===== config.mk =====
export PLATFORM = asap7
export DESIGN_NAME = pid_mac_sequencer_flat
export DESIGN_NICKNAME = d
export VERILOG_FILES = /design/src/rtl/pid_mac_sequencer_pkg.sv /design/src/rtl/pid_mac_sequencer_if.sv /design/src/rtl/pid_term_update.sv /design/src/rtl/pid_mac_sequencer.sv /design/src/flat_wrapper.sv
export SDC_FILE = /design/constraint.sdc
export NUM_CORES = 1
export LEC_CHECK = 0
export ABC_AREA = 1
export BUFFER_PORTS_ARGS = -buffer_cell BUFx3_ASAP7_75t_R
export CORE_ASPECT_RATIO = 2
export CORE_MARGIN = 1.2
export CORE_UTILIZATION = 45
export CORNER = TC
export DETAILED_ROUTE_END_ITERATION = 16
export PLACE_DENSITY = 0.68
export REMOVE_ABC_BUFFERS = 1
export SYNTH_ARGS = -nofsm -noshare
export SYNTH_HDL_FRONTEND = slang
export SYNTH_SLANG_ARGS = --single-unit

===== constraint.sdc =====
# times in ps, capacitances in fF
create_clock -name clk_i -period 380 [get_ports clk_i]
set_input_delay 19 -clock clk_i [delete_from_list [all_inputs] [get_ports clk_i]]
set_output_delay 19 -clock clk_i [all_outputs]
set_load 3 [all_outputs]

===== src/rtl/pid_mac_sequencer_pkg.sv =====
// Shared types and helpers for the PID MAC sequencer.
// Holds the state encoding, the saturating adder and the counter-width helper.
package pid_mac_sequencer_pkg;

    typedef enum logic [3:0] {
        ST_IDLE,
        ST_UPDATE,
        ST_ISSUE_P,
        ST_WAIT_P,
        ST_ISSUE_I,
        ST_WAIT_I,
        ST_ISSUE_D,
        ST_WAIT_D,
        ST_OUTPUT
    } state_e;

    // Adds two sign-extended words and clamps to a signed range of 'width' bits (width <= 31).
    function automatic logic signed [31:0] satAdd(
        input logic signed [31:0] a,
        input logic signed [31:0] b,
        input int unsigned        width
    );
        logic signed [31:0] sum;
        logic signed [31:0] maxVal;
        logic signed [31:0] minVal;
        sum    = a + b;
        maxVal = (32'sd1 <<< (width - 1)) - 32'sd1;
        minVal = -(32'sd1 <<< (width - 1));
        if (sum > maxVal) begin
            return maxVal;
        end
        if (sum < minVal) begin
            return minVal;
        end
        return sum;
    endfunction

    function automatic int clog2(input int unsigned value);
        int          result;
        int unsigned span;
        result = 0;
        span   = 1;
        while (span < value) begin
            span = span << 1;
            result++;
        end
        return result;
    endfunction

endpackage


===== src/rtl/pid_mac_sequencer_if.sv =====
// Bus between the PID sequencer (master) and the shared serial MAC (slave).
interface pid_mac_sequencer_if #(
    parameter int N = 4
);
    logic                  mul_start;
    logic signed [2*N-1:0] mul_a;
    logic signed [2*N-1:0] mul_b;
    logic signed [2*N-1:0] mul_acc;
    logic                  mul_done;
    logic signed [2*N-1:0] mul_out;

    modport master (
        output mul_start, mul_a, mul_b, mul_acc,
        input  mul_done, mul_out
    );

    modport slave (
        input  mul_start, mul_a, mul_b, mul_acc,
        output mul_done, mul_out
    );
endinterface


===== src/rtl/pid_term_update.sv =====
// Computes the saturated next integral and derivative terms and holds them
// for the duration of one PID update.
module pid_term_update
    import pid_mac_sequencer_pkg::*;
#(
    parameter int N = 4
) (
    input  logic                  clk_i,
    input  logic                  rstn_i,
    input  logic                  load_i,
    input  logic signed [2*N-1:0] err_i,
    input  logic signed [2*N-1:0] integ_i,
    input  logic signed [2*N-1:0] errPrev_i,
    output logic signed [2*N-1:0] integNext_o,
    output logic signed [2*N-1:0] deriv_o
);
    localparam int DW = 2 * N;

    logic signed [DW-1:0] integNext_d, integNext_q;
    logic signed [DW-1:0] deriv_d, deriv_q;

    always_comb begin
        integNext_d = DW'(satAdd(32'(integ_i), 32'(err_i), DW));
        deriv_d     = DW'(satAdd(32'(err_i), -32'(errPrev_i), DW));
    end

    always_ff @(posedge clk_i) begin
        if (!rstn_i) begin
            integNext_q <= '0;
            deriv_q     <= '0;
        end else if (load_i) begin
            integNext_q <= integNext_d;
            deriv_q     <= deriv_d;
        end
    end

    assign integNext_o = integNext_q;
    assign deriv_o     = deriv_q;

endmodule


===== src/rtl/pid_mac_sequencer.sv =====
// Runs one PID update per error sample as three chained jobs on the shared MAC
// (Kp*e, Ki*I, Kd*D), with watchdog abort and overrun detection.
module pid_mac_sequencer
    import pid_mac_sequencer_pkg::*;
#(
    parameter int N       = 4,
    parameter int TIMEOUT = 1023
) (
    input  logic                  clk_i,
    input  logic                  rstn_i,
    input  logic                  start_strb_i,
    input  logic signed [2*N-1:0] err_i,
    input  logic signed [2*N-1:0] kp_i,
    input  logic signed [2*N-1:0] ki_i,
    input  logic signed [2*N-1:0] kd_i,
    pid_mac_sequencer_if.master   mac,
    output logic [2*N-1:0]        duty_o,
    output logic                  done_strb_o,
    output logic                  busy_o,
    output logic                  timeout_o,
    output logic                  overrun_o
);
    localparam int DW  = 2 * N;
    localparam int WDW = clog2(TIMEOUT + 1);

    state_e               state_q, state_d;
    logic signed [DW-1:0] err_q, err_d, kp_q, kp_d, ki_q, ki_d, kd_q, kd_d;
    logic signed [DW-1:0] integ_q, integ_d, ePrev_q, ePrev_d;
    logic signed [DW-1:0] mulA_q, mulA_d, mulB_q, mulB_d, mulAcc_q, mulAcc_d;
    logic [DW-1:0]        duty_q, duty_d;
    logic                 mulStart_q, mulStart_d, doneStrb_q, doneStrb_d;
    logic                 timeout_q, timeout_d, overrun_q, overrun_d;
    logic [WDW-1:0]       wdog_q, wdog_d;
    logic signed [DW-1:0] integNext, deriv;

    pid_term_update #(.N(N)) u_termUpdate (
        .clk_i       (clk_i),
        .rstn_i      (rstn_i),
        .load_i      (state_q == ST_UPDATE),
        .err_i       (err_q),
        .integ_i     (integ_q),
        .errPrev_i   (ePrev_q),
        .integNext_o (integNext),
        .deriv_o     (deriv)
    );

    always_comb begin
        state_d    = state_q;
        err_d      = err_q;
        kp_d       = kp_q;
        ki_d       = ki_q;
        kd_d       = kd_q;
        integ_d    = integ_q;
        ePrev_d    = ePrev_q;
        mulA_d     = mulA_q;
        mulB_d     = mulB_q;
        mulAcc_d   = mulAcc_q;
        duty_d     = duty_q;
        mulStart_d = 1'b0;
        doneStrb_d = 1'b0;
        timeout_d  = timeout_q;
        overrun_d  = overrun_q;
        wdog_d     = wdog_q;

        if (start_strb_i && (state_q != ST_IDLE)) begin
            overrun_d = 1'b1;
        end

        case (state_q)
            ST_IDLE: begin
                if (start_strb_i) begin
                    err_d     = err_i;
                    kp_d      = kp_i;
                    ki_d      = ki_i;
                    kd_d      = kd_i;
                    timeout_d = 1'b0;
                    state_d   = ST_UPDATE;
                end
            end
            ST_UPDATE: begin
                mulA_d     = kp_q;
                mulB_d     = err_q;
                mulAcc_d   = '0;
                mulStart_d = 1'b1;
                wdog_d     = '0;
                state_d    = ST_ISSUE_P;
            end
            ST_ISSUE_P: state_d = ST_WAIT_P;
            ST_ISSUE_I: state_d = ST_WAIT_I;
            ST_ISSUE_D: state_d = ST_WAIT_D;
            ST_WAIT_P, ST_WAIT_I, ST_WAIT_D: begin
                // The captured result becomes the next job's accumulator preload.
                if (mac.mul_done) begin
                    mulAcc_d   = mac.mul_out;
                    mulStart_d = 1'b1;
                    wdog_d     = '0;
                    if (state_q == ST_WAIT_P) begin
                        mulA_d  = ki_q;
                        mulB_d  = integNext;
                        state_d = ST_ISSUE_I;
                    end else if (state_q == ST_WAIT_I) begin
                        mulA_d  = kd_q;
                        mulB_d  = deriv;
                        state_d = ST_ISSUE_D;
                    end else begin
                        mulStart_d = 1'b0;
                        duty_d     = mac.mul_out[DW-1] ? '0 : mac.mul_out;
                        doneStrb_d = 1'b1;
                        state_d    = ST_OUTPUT;
                    end
                end else if (wdog_q == WDW'(TIMEOUT - 1)) begin
                    timeout_d = 1'b1;
                    state_d   = ST_IDLE;
                end else begin
                    wdog_d = wdog_q + 1'b1;
                end
            end
            ST_OUTPUT: begin
                integ_d = integNext;
                ePrev_d = err_q;
                state_d = ST_IDLE;
            end
            default: state_d = ST_IDLE;
        endcase
    end

    always_ff @(posedge clk_i) begin
        if (!rstn_i) begin
            state_q    <= ST_IDLE;
            err_q      <= '0;
            kp_q       <= '0;
            ki_q       <= '0;
            kd_q       <= '0;
            integ_q    <= '0;
            ePrev_q    <= '0;
            mulA_q     <= '0;
            mulB_q     <= '0;
            mulAcc_q   <= '0;
            duty_q     <= '0;
            mulStart_q <= 1'b0;
            doneStrb_q <= 1'b0;
            timeout_q  <= 1'b0;
            overrun_q  <= 1'b0;
            wdog_q     <= '0;
        end else begin
            state_q    <= state_d;
            err_q      <= err_d;
            kp_q       <= kp_d;
            ki_q       <= ki_d;
            kd_q       <= kd_d;
            integ_q    <= integ_d;
            ePrev_q    <= ePrev_d;
            mulA_q     <= mulA_d;
            mulB_q     <= mulB_d;
            mulAcc_q   <= mulAcc_d;
            duty_q     <= duty_d;
            mulStart_q <= mulStart_d;
            doneStrb_q <= doneStrb_d;
            timeout_q  <= timeout_d;
            overrun_q  <= overrun_d;
            wdog_q     <= wdog_d;
        end
    end

    assign mac.mul_start = mulStart_q;
    assign mac.mul_a     = mulA_q;
    assign mac.mul_b     = mulB_q;
    assign mac.mul_acc   = mulAcc_q;
    assign duty_o        = duty_q;
    assign done_strb_o   = doneStrb_q;
    assign busy_o        = (state_q != ST_IDLE);
    assign timeout_o     = timeout_q;
    assign overrun_o     = overrun_q;

endmodule


===== src/flat_wrapper.sv =====
// flat-port wrapper written by rule: the top's interface ports become plain ports
module pid_mac_sequencer_flat import pid_mac_sequencer_pkg::*;
#(
    parameter int N       = 4,
    parameter int TIMEOUT = 1023
)
  (clk_i, rstn_i, start_strb_i, err_i, kp_i, ki_i, kd_i, duty_o, done_strb_o, busy_o, timeout_o, overrun_o, mac_mul_start, mac_mul_a, mac_mul_b, mac_mul_acc, mac_mul_done, mac_mul_out);
  pid_mac_sequencer_if #(.N(N)) mac_i ();
  input  logic clk_i;
  input  logic rstn_i;
  input  logic start_strb_i;
  input  logic signed [2*N-1:0] err_i;
  input  logic signed [2*N-1:0] kp_i;
  input  logic signed [2*N-1:0] ki_i;
  input  logic signed [2*N-1:0] kd_i;
  output logic [2*N-1:0] duty_o;
  output logic done_strb_o;
  output logic busy_o;
  output logic timeout_o;
  output logic overrun_o;
  output wire logic [$bits(mac_i.mul_start)-1:0] mac_mul_start;
  output wire logic [$bits(mac_i.mul_a)-1:0] mac_mul_a;
  output wire logic [$bits(mac_i.mul_b)-1:0] mac_mul_b;
  output wire logic [$bits(mac_i.mul_acc)-1:0] mac_mul_acc;
  input wire logic [$bits(mac_i.mul_done)-1:0] mac_mul_done;
  input wire logic [$bits(mac_i.mul_out)-1:0] mac_mul_out;
  assign mac_mul_start = mac_i.mul_start;
  assign mac_mul_a = mac_i.mul_a;
  assign mac_mul_b = mac_i.mul_b;
  assign mac_mul_acc = mac_i.mul_acc;
  assign mac_i.mul_done = mac_mul_done;
  assign mac_i.mul_out = mac_mul_out;
  pid_mac_sequencer #(.N(N), .TIMEOUT(TIMEOUT)) u_core (.clk_i(clk_i), .rstn_i(rstn_i), .start_strb_i(start_strb_i), .err_i(err_i), .kp_i(kp_i), .ki_i(ki_i), .kd_i(kd_i), .mac(mac_i), .duty_o(duty_o), .done_strb_o(done_strb_o), .busy_o(busy_o), .timeout_o(timeout_o), .overrun_o(overrun_o));
endmodule

After elaboration in Yosys (flattened, before gate mapping)
Cells that the tools add are included.
{ "classes": {"addsub": 4, "n_lt_le_gt_ge": 4, "eq_ne": 16, "n_mux": 43, "n_bitwise": 5, "n_reduce_logical": 14} }
{ "ops": {"columns": ["op", "count"], "rows": [
  ["$mux 8", 15],
  ["$pmux 8 s2", 3],
  ["$add 8x32->32", 1],
  ["$gt 32x8->1 const B", 1],
  ["$lt 32x8->1 const B", 1],
  ["$neg 8->32", 1],
  ["$pmux 4 s6", 1],
  ["$mux 10", 2],
  ["$mux 4", 5],
  ["$pmux 10 s2", 1],
  ["$eq 4x3->1 const B", 4],
  ["$mux 1", 13],
  ["$add 10x1->10 const B", 1],
  ["$eq 10x10->1 const B", 1],
  ["$add 8x8->9", 1],
  ["$gt 9x8->1 const B", 1],
  ["$lt 9x8->1 const B", 1],
  ["$eq 4x2->1 const B", 2],
  ["$reduce_and 2->1", 4],
  ["$reduce_and 4->1", 2],
  ["$mux 7", 1],
  ["$ne 2x2->1 const B", 3],
  ["$not 1->1", 5],
  ["$eq 4x1->1 const B", 1],
  ["other kinds (13)", 15]
]} }
{ "totals": {"regBits": 114, "inputBits": 44, "word_cells": 104} }

Depth between registers and ports, before layout
Gate-level depths: netlist of run 1.
{ "logic_depth": {"word_depth": 7, "mapped_depth": 11} }

Hierarchy
A second synthesis of run 1 with hierarchy kept.
{ "hier_totals": {"cells_unflattened": 753, "area_unflattened_um2": 91.941} }
{ "modules_own_cells": {"columns": ["mod", "n_inst", "cells_per_inst", "area_per_inst_um2", "seq_area_each_um2"], "rows": [
  ["pid_mac_sequencer", 1, 560, 70.159, 28.285],
  ["pid_term_update", 1, 193, 21.783, 4.666]
]} }

Worst setup path after synthesis of run 1
Ideal clock, no wire load.
{ "synth_timing": {"path_type": "register to register", "start": "register u_core.err_q[2]", "end": "register u_core.u_termUpdate.deriv_q[0] (netlist: u_core.u_termUpdate.deriv_o[0])", "setup_time_ps": 20.9, "arrival_time_ps": 365.0, "required_time_ps": 359.1, "setup_slack_ps": -5.9, "stages_incl_launch_ff": 12, "n_path_buf": 1, "path_cell_list": "DFFHQNx1 > BUFx2 > XNOR2x2 > NAND2x1 > NOR3x1 > OA21x2 > OA22x2 > FAx1 > AND3x1 > INVx1 > OAI21x1 > AOI221x1"} }
{ "synth_between": {"elab_chain_len": 6} }
{ "synth_rtl": {"columns": ["element", "line_no", "source"], "rows": [
  ["from (decl)", "pid_mac_sequencer.sv:27", "logic signed [DW-1:0] err_q, err_d, kp_q, kp_d, ki_q, ki_d, kd_q, kd_d;"],
  ["from (signal assigned)", "pid_mac_sequencer.sv:147", "err_q <= err_d;"],
  ["$add 8x32->32 *", "pid_mac_sequencer_pkg.sv:26", "sum = a + b;"],
  ["$lt 32x8->1", "pid_mac_sequencer_pkg.sv:32", "if (sum < minVal) begin"],
  ["$mux 1 (2 in series)", "pid_mac_sequencer_pkg.sv:32", null],
  ["$mux 8", "pid_mac_sequencer_pkg.sv:35", "return sum;"],
  ["$mux 8 *", "pid_mac_sequencer_pkg.sv:32", null],
  ["to (signal assigned)", "pid_term_update.sv:33", "deriv_q <= deriv_d;"],
  ["to (decl)", "pid_term_update.sv:20", "logic signed [DW-1:0] deriv_d, deriv_q;"]
]} }
Every way passes the cells marked *; elsewhere a longest branch is shown, timed or not. The select of a mux whose other input is x is not followed.
A chain may end at the register's enable or synchronous reset.

Worst setup path after layout of run 1
{ "layout_timing": {"start": "register u_core.ePrev_q[2]", "end": "register u_core.u_termUpdate.deriv_q[2] (netlist: u_core.u_termUpdate.deriv_o[2])"} }
{ "layout_between": {"elab_chain_len": 7} }
{ "layout_rtl": {"columns": ["element", "line_no", "source"], "rows": [
  ["from (decl)", "pid_mac_sequencer.sv:28", "logic signed [DW-1:0] integ_q, integ_d, ePrev_q, ePrev_d;"],
  ["from (signal assigned)", "pid_mac_sequencer.sv:152", "ePrev_q <= ePrev_d;"],
  ["$neg 8->32 *", "pid_term_update.sv:24", "deriv_d = DW'(satAdd(32'(err_i), -32'(errPrev_i), DW));"],
  ["$add 8x32->32 *", "pid_mac_sequencer_pkg.sv:26", null],
  ["$lt 32x8->1", "pid_mac_sequencer_pkg.sv:32", null],
  ["$mux 1 (2 in series)", "pid_mac_sequencer_pkg.sv:32", null],
  ["$mux 8", "pid_mac_sequencer_pkg.sv:35", null],
  ["$mux 8 *", "pid_mac_sequencer_pkg.sv:32", null]
]} }
Marked as above.

==> results of run 1 <==
==> cells by family after synthesis <==
kind of cell | Yosys count | share of synthesized area
compound gates | 261 | 0.320
simple gates | 179 | 0.184
fa+ha+maj | 4 | 0.00914
flops | 113 | 0.369
other cells | 1 | 0.000490
xor+xnor | 11 | 0.0198
buf+inv | 160 | 0.0976
==> cells in the mapped netlist, drive strengths merged <==
cell type,n
OA21,48
AOI221,3
OA211,29
OAI21,61
NOR3,5
NOR2,48
OA22,1
XNOR2,8
OR3,9
AND4,1
BUF,41
AND2,30
TIELO,1
OR2,1
AO22,1
AO21,57
AND3,12
NAND3,1
DFFHQN,113
NAND2,72
FA,4
XOR2,3
AOI211,3
AOI21,58
INV,119
==> per-stage QoR <==
stage	hold WS (ps)	cell area, um2	power (uW)	setup TNS (ps)	setup slack [ps]
floorplan	19.5	85.9	683	-54.3	-11.7
global placement	44.3	100	762	0	11.2
detailed placement	44.8	100	766	0	0.105
CTS	0.861	115	1230	0	7.40
global route	3.24	115	1270	0	1.35
finish	7.34	115	1230	0	7.47
==> power by group <==
group | internal, uW | switching [uW]
Sequential | 414 | 27.6
Combinational | 164 | 187
Clock | 290 | 153
Total | 868 | 367
==> worst paths after layout <==
check	to	cells past startpoint
worst max register to register	u_core.u_termUpdate.deriv_o[2]	10
worst max-delay path	u_core.u_termUpdate.deriv_o[2]	10
worst min register to register	u_core.duty_o[3]	1
worst min-delay path	u_core.wdog_q[0]	4
==> cell type report <==
cell class	count	area, um2
timing repair buffer	238	19.3
sequential	113	33.0
clock buffer	27	5.29
tap	146	4.26
clock inverter	5	0.365
tie	1	0.0437
multi-input combinational	455	47.6
inverter	119	5.31
fill	1007	79.7
==> flip-flops by register name (all words and copies together), names as in the netlist <==
name,count
u_core.mac.mul_a,8
u_core.mac.mul_start,1
u_core.ePrev_q,8
u_core.u_termUpdate.deriv_o,8
u_core.state_q,4
u_core.wdog_q,10
u_core.timeout_o,1
u_core.integ_q,8
u_core.duty_o,7
u_core.kd_q,8
u_core.err_q,8
u_core.kp_q,8
u_core.u_termUpdate.integNext_o,8
u_core.ki_q,8
u_core.done_strb_o,1
u_core.overrun_o,1
u_core.mac.mul_b,8
u_core.mac.mul_acc,8
==> worst max-delay path, cell delays in order (launching register included) <==
cell      delay [ps]
DFFHQNx1          62
XNOR2x2           45
NAND2x1           25
NOR3x1            20
OA21x2            27
OA22x2            28
FAx1              54
AND3x2            32
AO21x1            23
AO21x1            23
AOI221x1          15
==> routing by layer <==
layer | GRT usage | vias to the layer above | part of all wire
M7 | 0 | - | 0
M6 | 0 | 0 | 0
M5 | 0.0321 | 0 | 0.035
M4 | 0.0188 | 65 | 0.052
M3 | 0.228 | 254 | 0.61
M2 | 0.157 | 3597 | 0.31
M1 | - | 2791 | -
==> repair_timing <==
action,in CTS,in global routing
resized for setup,1,1
endpoints found under the setup margin,1,3
endpoints found under the hold margin,53,1
setup buffers,0,3
hold buffers,125,1
cloned,0,0
pin swaps,0,2
==> qor.yml, run 1 <==
ant_nets: 0
gp_congestion: 0.545
holdCritPathClass: "primary input to register"
coreArea_um2: 195
finalCritPeriodShare: 0.980
yosys.area.top_type_share: 0.369
vdd_drop_max_uv: 4340
viasPerCell: 6.08
drc: 0
cts_buffers: 17
drive_above_1_share: 0.421
wl_m2_um: 608
root_buffer: "BUFx4"
final_cells: 1104
htree_levels: 4
clkTransAtPathRegs_ps: 14
cp.required_ps: 446
hold_viol_final: 0
hp-start: "rstn_i"
grt_setup_unrepaired: "false"
p_leak_uw: 0.109
slew_headroom: 0.520
cp.arrival_ps: 438
crit_start: "u_core.ePrev_q[2]"
post-synth-top-area-cell: "DFFHQNx1"
synth.avg_cell_area_um2: 0.122
cts_buffer_depth: 2
die_w_um: 12.4
grt_pass1_wl_um: 3250
vias: 6707
dieArea_um2: 276
wl_m4_um: 103
num_io_pins: 81
area_growth_pct: 28.9
final_nets: 993
rows: 73
grt_pass1_vias: 6833
reg2reg_slack_ps: 7
grt_use_total: 0.0918
cap_viol_max_count: 0
clock_sinks: 113
rr_startpoint: "u_core.ePrev_q[2]"
grt_max_degree: 74
finalWirelength_um: 1990
dr.first_iter.drc_count: 92
yosysUniqueCellTypes: 34
cp-end-kind: "register"
power.density_nw_per_um2: 10700
clk_latency_ps: 84
layout_common_cells: "BUFx2, INVx1, DFFHQNx1, BUFx3, NAND2x1"
numPortBuffers: 79
tightest_slew_ps: 154
ys_warn_count: 1
crit_fanout: 3
setup_viol: 0
start_util: 0.458
slew_violations: 0
drt-pass1-iter-count: 4
globalRoute.totalOverflow: 0
min_period_ps: 373
fmax_mhz: 2680
critical_path_class: "register to register"
clock_skew_ps: 5.95
diodes: 0
outcome: "completed"
layout_commonest_cell: "BUFx2"
die_h_um: 22.3
synth.area.top_cells: "DFFHQNx1, OAI21x1, AOI21x1"
post_drt_wl_per_cell_um: 1.80
utilization: 0.591
place_inst: 943
tritoncts: "built"
yosysSeqAreaShare: 0.369
synth_area_um2: 89.3
start_kind: "register"
hpwl_um: 1440
syn_inst: 729
wl_m3_um: 1210
ys_ff_latch: 113
Note: power is estimated with default switching activity, not from simulation.
==> inputs of run 2 (changes only) <==
--- a/config.mk
+++ b/config.mk
@@ -16,4 +16,6 @@
 export REMOVE_ABC_BUFFERS = 1
 export SYNTH_ARGS = -nofsm -noshare
 export SYNTH_HDL_FRONTEND = slang
+export SYNTH_HIERARCHICAL = 1
+export SYNTH_MINIMUM_KEEP_SIZE = 0
 export SYNTH_SLANG_ARGS = --single-unit
==> run 2 against run 1 <==
Clock power grew 5.9%. Synthesized cell count grew 3.3%. Combinational power grew 4%. Design area grew 3.4%. Clock skew shrank 0.39 ps. Critical path depth grew 4. Sequential share of layout area shrank 0.95 points. Setup slack gained 2.8 ps. Critical path type unchanged. Critical endpoint is now u_core/u_termUpdate/deriv_o[1]. Largest power group unchanged. Highest routed layer unchanged.
==> qor.yml, run 2 <==
outcome: "completed"  # unchanged
critPathMaxStageDelay_ps: 61  # was 62 ps
seqCellArea_um2: 33.0  # unchanged
design_area_um2: 119  # was 115 um2
dr.first_iter.drc_count: 66  # was 92
cp-end-kind: "register"  # unchanged
grt_max_degree: 43  # was 74
placed_cell_area_um2: 103  # was 100 um2
grt_pass1_wl_um: 3210  # was 3250 um
area_growth_pct: 29.5  # was 28.9%
tightest_slew_ps: 125  # was 154 ps
cts_buffer_depth: 2  # unchanged
grt_use_total: 0.0883  # was 0.0918
crit_fanout: 5  # was 3
die_h_um: 22.6  # was 22.3 um
drive_above_1_share: 0.446  # was 0.421
layout_common_cells: "BUFx2, INVx1, BUFx3, DFFHQNx1, NAND2x1"  # was BUFx2, INVx1, DFFHQNx1, BUFx3, NAND2x1
utilization: 0.593  # was 0.591
ys_warn_count: 34  # was 1
worst-path-buf-inv: 2  # was 0
slew_violations: 0  # unchanged
tritoncts: "built"  # unchanged
holdCritPathClass: "primary input to register"  # unchanged
finalWirelength_um: 1940  # was 1990 um
ant_nets: 0  # unchanged
htree_levels: 4  # unchanged
clock_sinks: 113  # unchanged
p_leak_uw: 0.114  # was 0.109 uW
hold_viol_final: 0  # unchanged
num_io_pins: 81  # unchanged
final_cells: 1142  # was 1104
finalCritPeriodShare: 0.973  # was 0.980
async_flop_share: 0  # unchanged
clk_latency_ps: 84  # about the same
hpwl_um: 1450  # was 1440 um
rows: 74  # was 73
power.density_nw_per_um2: 10600  # was 10700 nW/um2
critical_path_class: "register to register"  # unchanged
drt-pass1-iter-count: 4  # unchanged
slowest_stage: "FAx1"  # was DFFHQNx1
synth.area.top_cells: "DFFHQNx1, NAND2x1, INVx1"  # was DFFHQNx1, OAI21x1, AOI21x1
min_period_ps: 370  # was 373 ps
synth.avg_cell_area_um2: 0.122  # about the same
worstPathCellList: "INVx2 > INVx2 > NOR2x1 > NOR2x1 > NAND2x1 > OAI21x1 > NAND2x1 > AOI22x1 > FAx1 > AND2x2 > NOR2x2 > OA21x2 > AO21x1 > AND2x2"  # was XNOR2x2 > NAND2x1 > NOR3x1 > OA21x2 > OA22x2 > FAx1 > AND3x2 > AO21x1 > AO21x1 > AOI221x1
cp.arrival_ps: 439  # was 438 ps
largest_reg_flops: 10  # unchanged
ys_ff_latch: 113  # unchanged
vias: 6850  # was 6707
ys_top_cells_by_count: "INVx1, DFFHQNx1, NAND2x1"  # unchanged
yosysSeqAreaShare: 0.358  # was 0.369
root_buffer: "BUFx4"  # unchanged
top_register: "u_core/wdog_q"  # was u_core.wdog_q
viasPerCell: 6.00  # was 6.08
vdd_drop_max_uv: 5710  # was 4340 uV
syn_inst: 753  # was 729
globalRoute.totalOverflow: 0  # unchanged
cp_top_family: "simple AND/OR/NAND/NOR gates"  # was compound AO/OA/AOI/OAI gates
die_w_um: 12.5  # was 12.4 um
grt_pass1_vias: 7084  # was 6833
finalWorstSetupSlack_ps: 10.3  # was 7.47 ps
clkTransAtPathRegs_ps: 13  # was 14 ps
yosys.area.top_type_share: 0.358  # was 0.369
fmax_mhz: 2700  # was 2680 MHz
post_drt_wl_per_cell_um: 1.70  # was 1.80 um
cap_viol_max_count: 0  # unchanged
drc: 0  # unchanged
synth.most_common_cell: "INVx1"  # unchanged
clock_skew_ps: 5.57  # was 5.95 ps
multiInputGateArea_um2: 49.6  # was 47.6 um2
layout_commonest_cell: "BUFx2"  # unchanged
start_kind: "register"  # unchanged
gp_congestion: 0.519  # was 0.545
slew_headroom: 0.610  # was 0.520
numPortBuffers: 79  # unchanged
synth_area_um2: 91.9  # was 89.3 um2
place_inst: 975  # was 943
yosysUniqueCellTypes: 37  # was 34
num-fill-cells: 1046  # was 1007
preCtsSetupSlack_ps: -14.1  # was 0.105 ps
start_util: 0.458  # about the same
cts_buffers: 17  # unchanged
final_nets: 1031  # was 993
coreArea_um2: 201  # was 195 um2
dieArea_um2: 283  # was 276 um2
synth_flop_cell: "DFFHQNx1"  # unchanged
diodes: 0  # unchanged
setup_viol: 0  # unchanged
post-synth-top-area-cell: "DFFHQNx1"  # unchanged
cp.required_ps: 450  # was 446 ps
[run 2: cell count changes in the layout (fill, tap and decap cells not counted), moves of 10 or more]
| cell | delta |
|---|---|
| XOR2x2 | +10 |
| AOI21x1 | -12 |
| AO21x1 | -17 |
| OA211x2 | +11 |
| OAI21x1 | -18 |
| NAND2x1 | +19 |
| BUFx3 | +12 |
[run 2: what timing repair did]
item	CTS	global route
hold buffers	126	1
gates resized for setup	10	1
setup endpoints to repair	3	4
pin swaps	9	4
setup buffers	6	4
hold endpoints to repair	58	1
[run 2: logic make-up after synthesis]
group,share of synthesized area
xor+xnor,0.0297
simple gates,0.213
compound gates,0.281
flops,0.358
buf+inv,0.103
other cells,0.000476
fa+ha+maj,0.0141
[run 2: worst paths after layout]
kind                                  startpoint                             end  cells after the start  slack, ps
worst max-delay path             u_core/err_q[3]  u_core/u_termUpdate/deriv_o[1]                     14         10
worst min-delay path                    err_i[2]                 u_core/err_q[2]                      5          7
worst max register to register   u_core/err_q[3]  u_core/u_termUpdate/deriv_o[1]                     14         10
worst min register to register  u_core/timeout_o                u_core/timeout_o                      1         53
[run 2: layout make-up]
class                      instances  area share
multi-input combinational        465       0.416
sequential                       113       0.277
timing repair buffer             248       0.168
inverter                         136      0.0521
clock buffer                      28      0.0485
tap                              148      0.0363
clock inverter                     3     0.00208
tie                                1    0.000367
[run 2: worst register-to-register path, stage by stage (launching register included)]
cell and delay (ps):
DFFHQNx1 53, INVx2 21, INVx2 10, NOR2x1 15, NOR2x1 20, NAND2x1 16
OAI21x1 15, NAND2x1 16, AOI22x1 16, FAx1 61, AND2x2 40, NOR2x2 15
OA21x2 24, AO21x1 15, AND2x2 19
[run 2: metrics by stage]
step	TNS [ps]	hold WS (ps)	power, uW
CTS	0	1.67	1270
detailed placement	-27.6	45.6	771
floorplan	-1641	19.5	688
global route	-2.25	2.62	1300
finish	0	7.01	1270
global placement	0	45.6	767
[run 2: routing by layer]
layer | vias to the layer above | routed length [um] | GRT usage
M7 | - | 0 | 0
M6 | 0 | 0 | 0
M5 | 0 | 58 | 0.0279
M4 | 66 | 91 | 0.0214
M3 | 214 | 1160 | 0.215
M2 | 3697 | 636 | 0.156
M1 | 2873 | - | -
[run 2: power breakdown]
group | total (uW) | internal [uW] | switching, uW
combinational | 364 | 169 | 195
sequential | 435 | 415 | 19.5
clock | 469 | 317 | 152
total | 1270 | 902 | 366
==> inputs of run 3 (changes only) <==
--- a/config.mk
+++ b/config.mk
@@ -7,7 +7,7 @@
 export LEC_CHECK = 0
 export ABC_AREA = 1
 export BUFFER_PORTS_ARGS = -buffer_cell BUFx3_ASAP7_75t_R
-export CORE_ASPECT_RATIO = 2
+export CORE_ASPECT_RATIO = 1.5
 export CORE_MARGIN = 1.2
 export CORE_UTILIZATION = 45
 export CORNER = TC
==> run 3 against run 2 <==
Non-clock buffer count down 7. Utilization fell by 0.82 points. First-iteration DRC count grew 74%. Hold slack worse by 1.2 ps. Critical path depth is 1 lower. Maximum frequency fell by 0.55%. Register-to-register slack lost 2 ps. Critical endpoint is now u_core/u_termUpdate/deriv_o[4]. Largest power group is now registers.
==> qor.yml, run 3 (same netlist as run 2, synthesis figures left out) <==
outcome: "completed"  # unchanged
dieArea_um2: 280  # was 283 um2
slew_violations: 0  # unchanged
grt_use_total: 0.0876  # was 0.0883
slew_headroom: 0.401  # was 0.610
cts_buffers: 17  # unchanged
cp.required_ps: 448  # was 450 ps
layout_common_cells: "BUFx2, INVx1, DFFHQNx1, BUFx3, NAND2x1"  # was BUFx2, INVx1, BUFx3, DFFHQNx1, NAND2x1
grt_max_degree: 51  # was 43
die_w_um: 14.1  # was 12.5 um
largest_reg_flops: 10  # unchanged
r2r_cells: 13  # was 14
worst-path-buf-inv: 3  # was 2
setup_viol: 0  # unchanged
root_buffer: "BUFx4"  # unchanged
whs_path_depth: 5  # unchanged
crit_fanout: 4  # was 5
clock_sinks: 113  # unchanged
hold-worst-slack_ps: 5.79  # was 7.01 ps
cp_common_cell: "AO21x1"
start_util: 0.458  # about the same
r2r-end: "u_core/u_termUpdate/deriv_o[4]"  # was u_core/u_termUpdate/deriv_o[1]
tritoncts: "built"  # unchanged
finalCritPeriodShare: 0.978  # was 0.973
vdd_drop_max_uv: 3550  # was 5710 uV
rows: 64  # was 74
slowest_stage: "FAx1"  # unchanged
grt_pass1_wl_um: 3150  # was 3210 um
holdCritPathClass: "primary input to register"  # unchanged
area_growth_pct: 27.7  # was 29.5%
hpwl_um: 1370  # was 1450 um
min_period_ps: 372  # was 370 ps
critical_path_class: "register to register"  # unchanged
htree_levels: 4  # unchanged
drc: 0  # unchanged
clkTransAtPathRegs_ps: 14  # was 13 ps
cts_buffer_depth: 2  # unchanged
finalWirelength_um: 1930  # was 1940 um
ant_nets: 0  # unchanged
wl_m3_um: 1080  # was 1160 um
num_io_pins: 81  # unchanged
viasPerCell: 6.23  # was 6.00
post_drt_wl_per_cell_um: 1.73  # was 1.70 um
drt-pass1-iter-count: 4  # unchanged
holdPathEnd: "u_core/mac.mul_acc[4]"  # was u_core/err_q[2]
rr_startpoint: "u_core/err_q[3]"  # unchanged
fmax_mhz: 2690  # was 2700 MHz
die_h_um: 19.9  # was 22.6 um
clock_skew_ps: 4.56  # was 5.57 ps
layout_commonest_cell: "BUFx2"  # unchanged
wl_m4_um: 95  # was 91 um
cp.arrival_ps: 440  # was 439 ps
clk_latency_ps: 83  # was 84 ps
reg2reg_slack_ps: 8  # was 10 ps
coreArea_um2: 201  # about the same
vias: 6945  # was 6850
finalPower_uw: 1220  # was 1270 uW
tightest_slew_ps: 192  # was 125 ps
top_register: "u_core/wdog_q"  # unchanged
cap_viol_max_count: 0  # unchanged
place_inst: 948  # was 975
dr.first_iter.drc_count: 115  # was 66
final_nets: 1024  # was 1031
grt_pass1_vias: 6933  # was 7084
finalWorstSetupSlack_ps: 8.24  # was 10.3 ps
cp-end-kind: "register"  # unchanged
power.density_nw_per_um2: 10400  # was 10600 nW/um2
critPathMaxStageDelay_ps: 64  # was 61 ps
globalRoute.totalOverflow: 0  # unchanged
gp_congestion: 0.540  # was 0.519
wl_m2_um: 684  # was 636 um
p_leak_uw: 0.112  # was 0.114 uW
hold_viol_final: 0  # unchanged
cp_top_family: "compound AO/OA/AOI/OAI gates"  # was simple AND/OR/NAND/NOR gates
num-fill-cells: 1049  # was 1046
numPortBuffers: 79  # unchanged
diodes: 0  # unchanged
start_kind: "register"  # unchanged
preCtsSetupSlack_ps: -4.78  # was -14.1 ps
final_cells: 1115  # was 1142
drive_above_1_share: 0.440  # was 0.446
grt_setup_unrepaired: "true"
worstPathCellList: "INVx2 > BUFx3 > NAND2x1 > AO21x1 > OAI21x1 > NAND2x1 > AOI22x1 > FAx1 > AND2x2 > BUFx6f > AO21x1 > AO21x1 > AOI21x1"  # was INVx2 > INVx2 > NOR2x1 > NOR2x1 > NAND2x1 > OAI21x1 > NAND2x1 > AOI22x1 > FAx1 > AND2x2 > NOR2x2 > OA21x2 > AO21x1 > AND2x2
hp-start: "mac_mul_out[4]"  # was err_i[2]
-- run 3: worst max path at each step --
stage,from,to,slack (ps),cells after the start
2_1_floorplan,u_core/state_q[1],u_core/mac.mul_start,-99,6
3_3_place_gp,u_core/err_q[3],u_core/u_termUpdate/deriv_o[0],2,13
3_5_place_dp,u_core/err_q[3],u_core/u_termUpdate/deriv_o[1],-5,13
5_1_grt,u_core/err_q[3],u_core/u_termUpdate/deriv_o[4],-9,13
4_1_cts,u_core/ePrev_q[3],u_core/u_termUpdate/deriv_o[1],2,14
6_report,u_core/err_q[3],u_core/u_termUpdate/deriv_o[4],8,13
-- run 3: layer usage --
layer	up-vias	GRT usage	share of wire
M5	0	0.0291	0.037
M3	242	0.201	0.56
M6	0	0	0
M4	76	0.0224	0.049
M7	-	0	0
M1	2859	-	-
M2	3768	0.169	0.35
-- run 3: cell type report --
cell class | count | area [um2] | share of cell area
well taps | 128 | 3.73 | 0.0318
repair buffers | 241 | 19.5 | 0.166
inverters | 136 | 6.17 | 0.0525
clock buffers | 31 | 5.39 | 0.0460
multi-input cells | 465 | 49.6 | 0.422
flip-flops and latches | 113 | 33.0 | 0.281
tie cells | 1 | 0.0437 | 0.000373
-- run 3: repair_timing --
action / 4_1_cts / 5_1_grt
gates cloned: 0 / 0
setup buffers: 4 / 5
setup endpoints to repair: 2 / 6
pin swaps: 2 / 4
gates resized for setup: 0 / 8
endpoints found under the hold margin: 57 / 8
hold buffers: 119 / 8
-- run 3: stage by stage --
| stage | setup TNS, ps | instance area, um2 | util |
|---|---|---|---|
| detailed placement | -9.29 | 102 | 0.507 |
| finish | 0 | 117 | 0.585 |
| floorplan | -1641 | 88.5 | - |
| global route | -8.92 | 117 | 0.585 |
| CTS | 0 | 116 | 0.579 |
| global placement | 0 | 102 | 0.507 |
-- run 3: tightest hold or removal path: stages --
cell and delay, ps:
BUFx2 15, BUFx3 17, AND3x1 15, AO21x1 17
AND2x2 18
-- run 3: power breakdown --
| part | internal (uW) | switching, uW | leakage (uW) |
|---|---|---|---|
| clock network | 281 | 142 | 0.00776 |
| logic | 167 | 193 | 0.0794 |
| registers | 416 | 19.5 | 0.0252 |
| total | 863 | 355 | 0.112 |
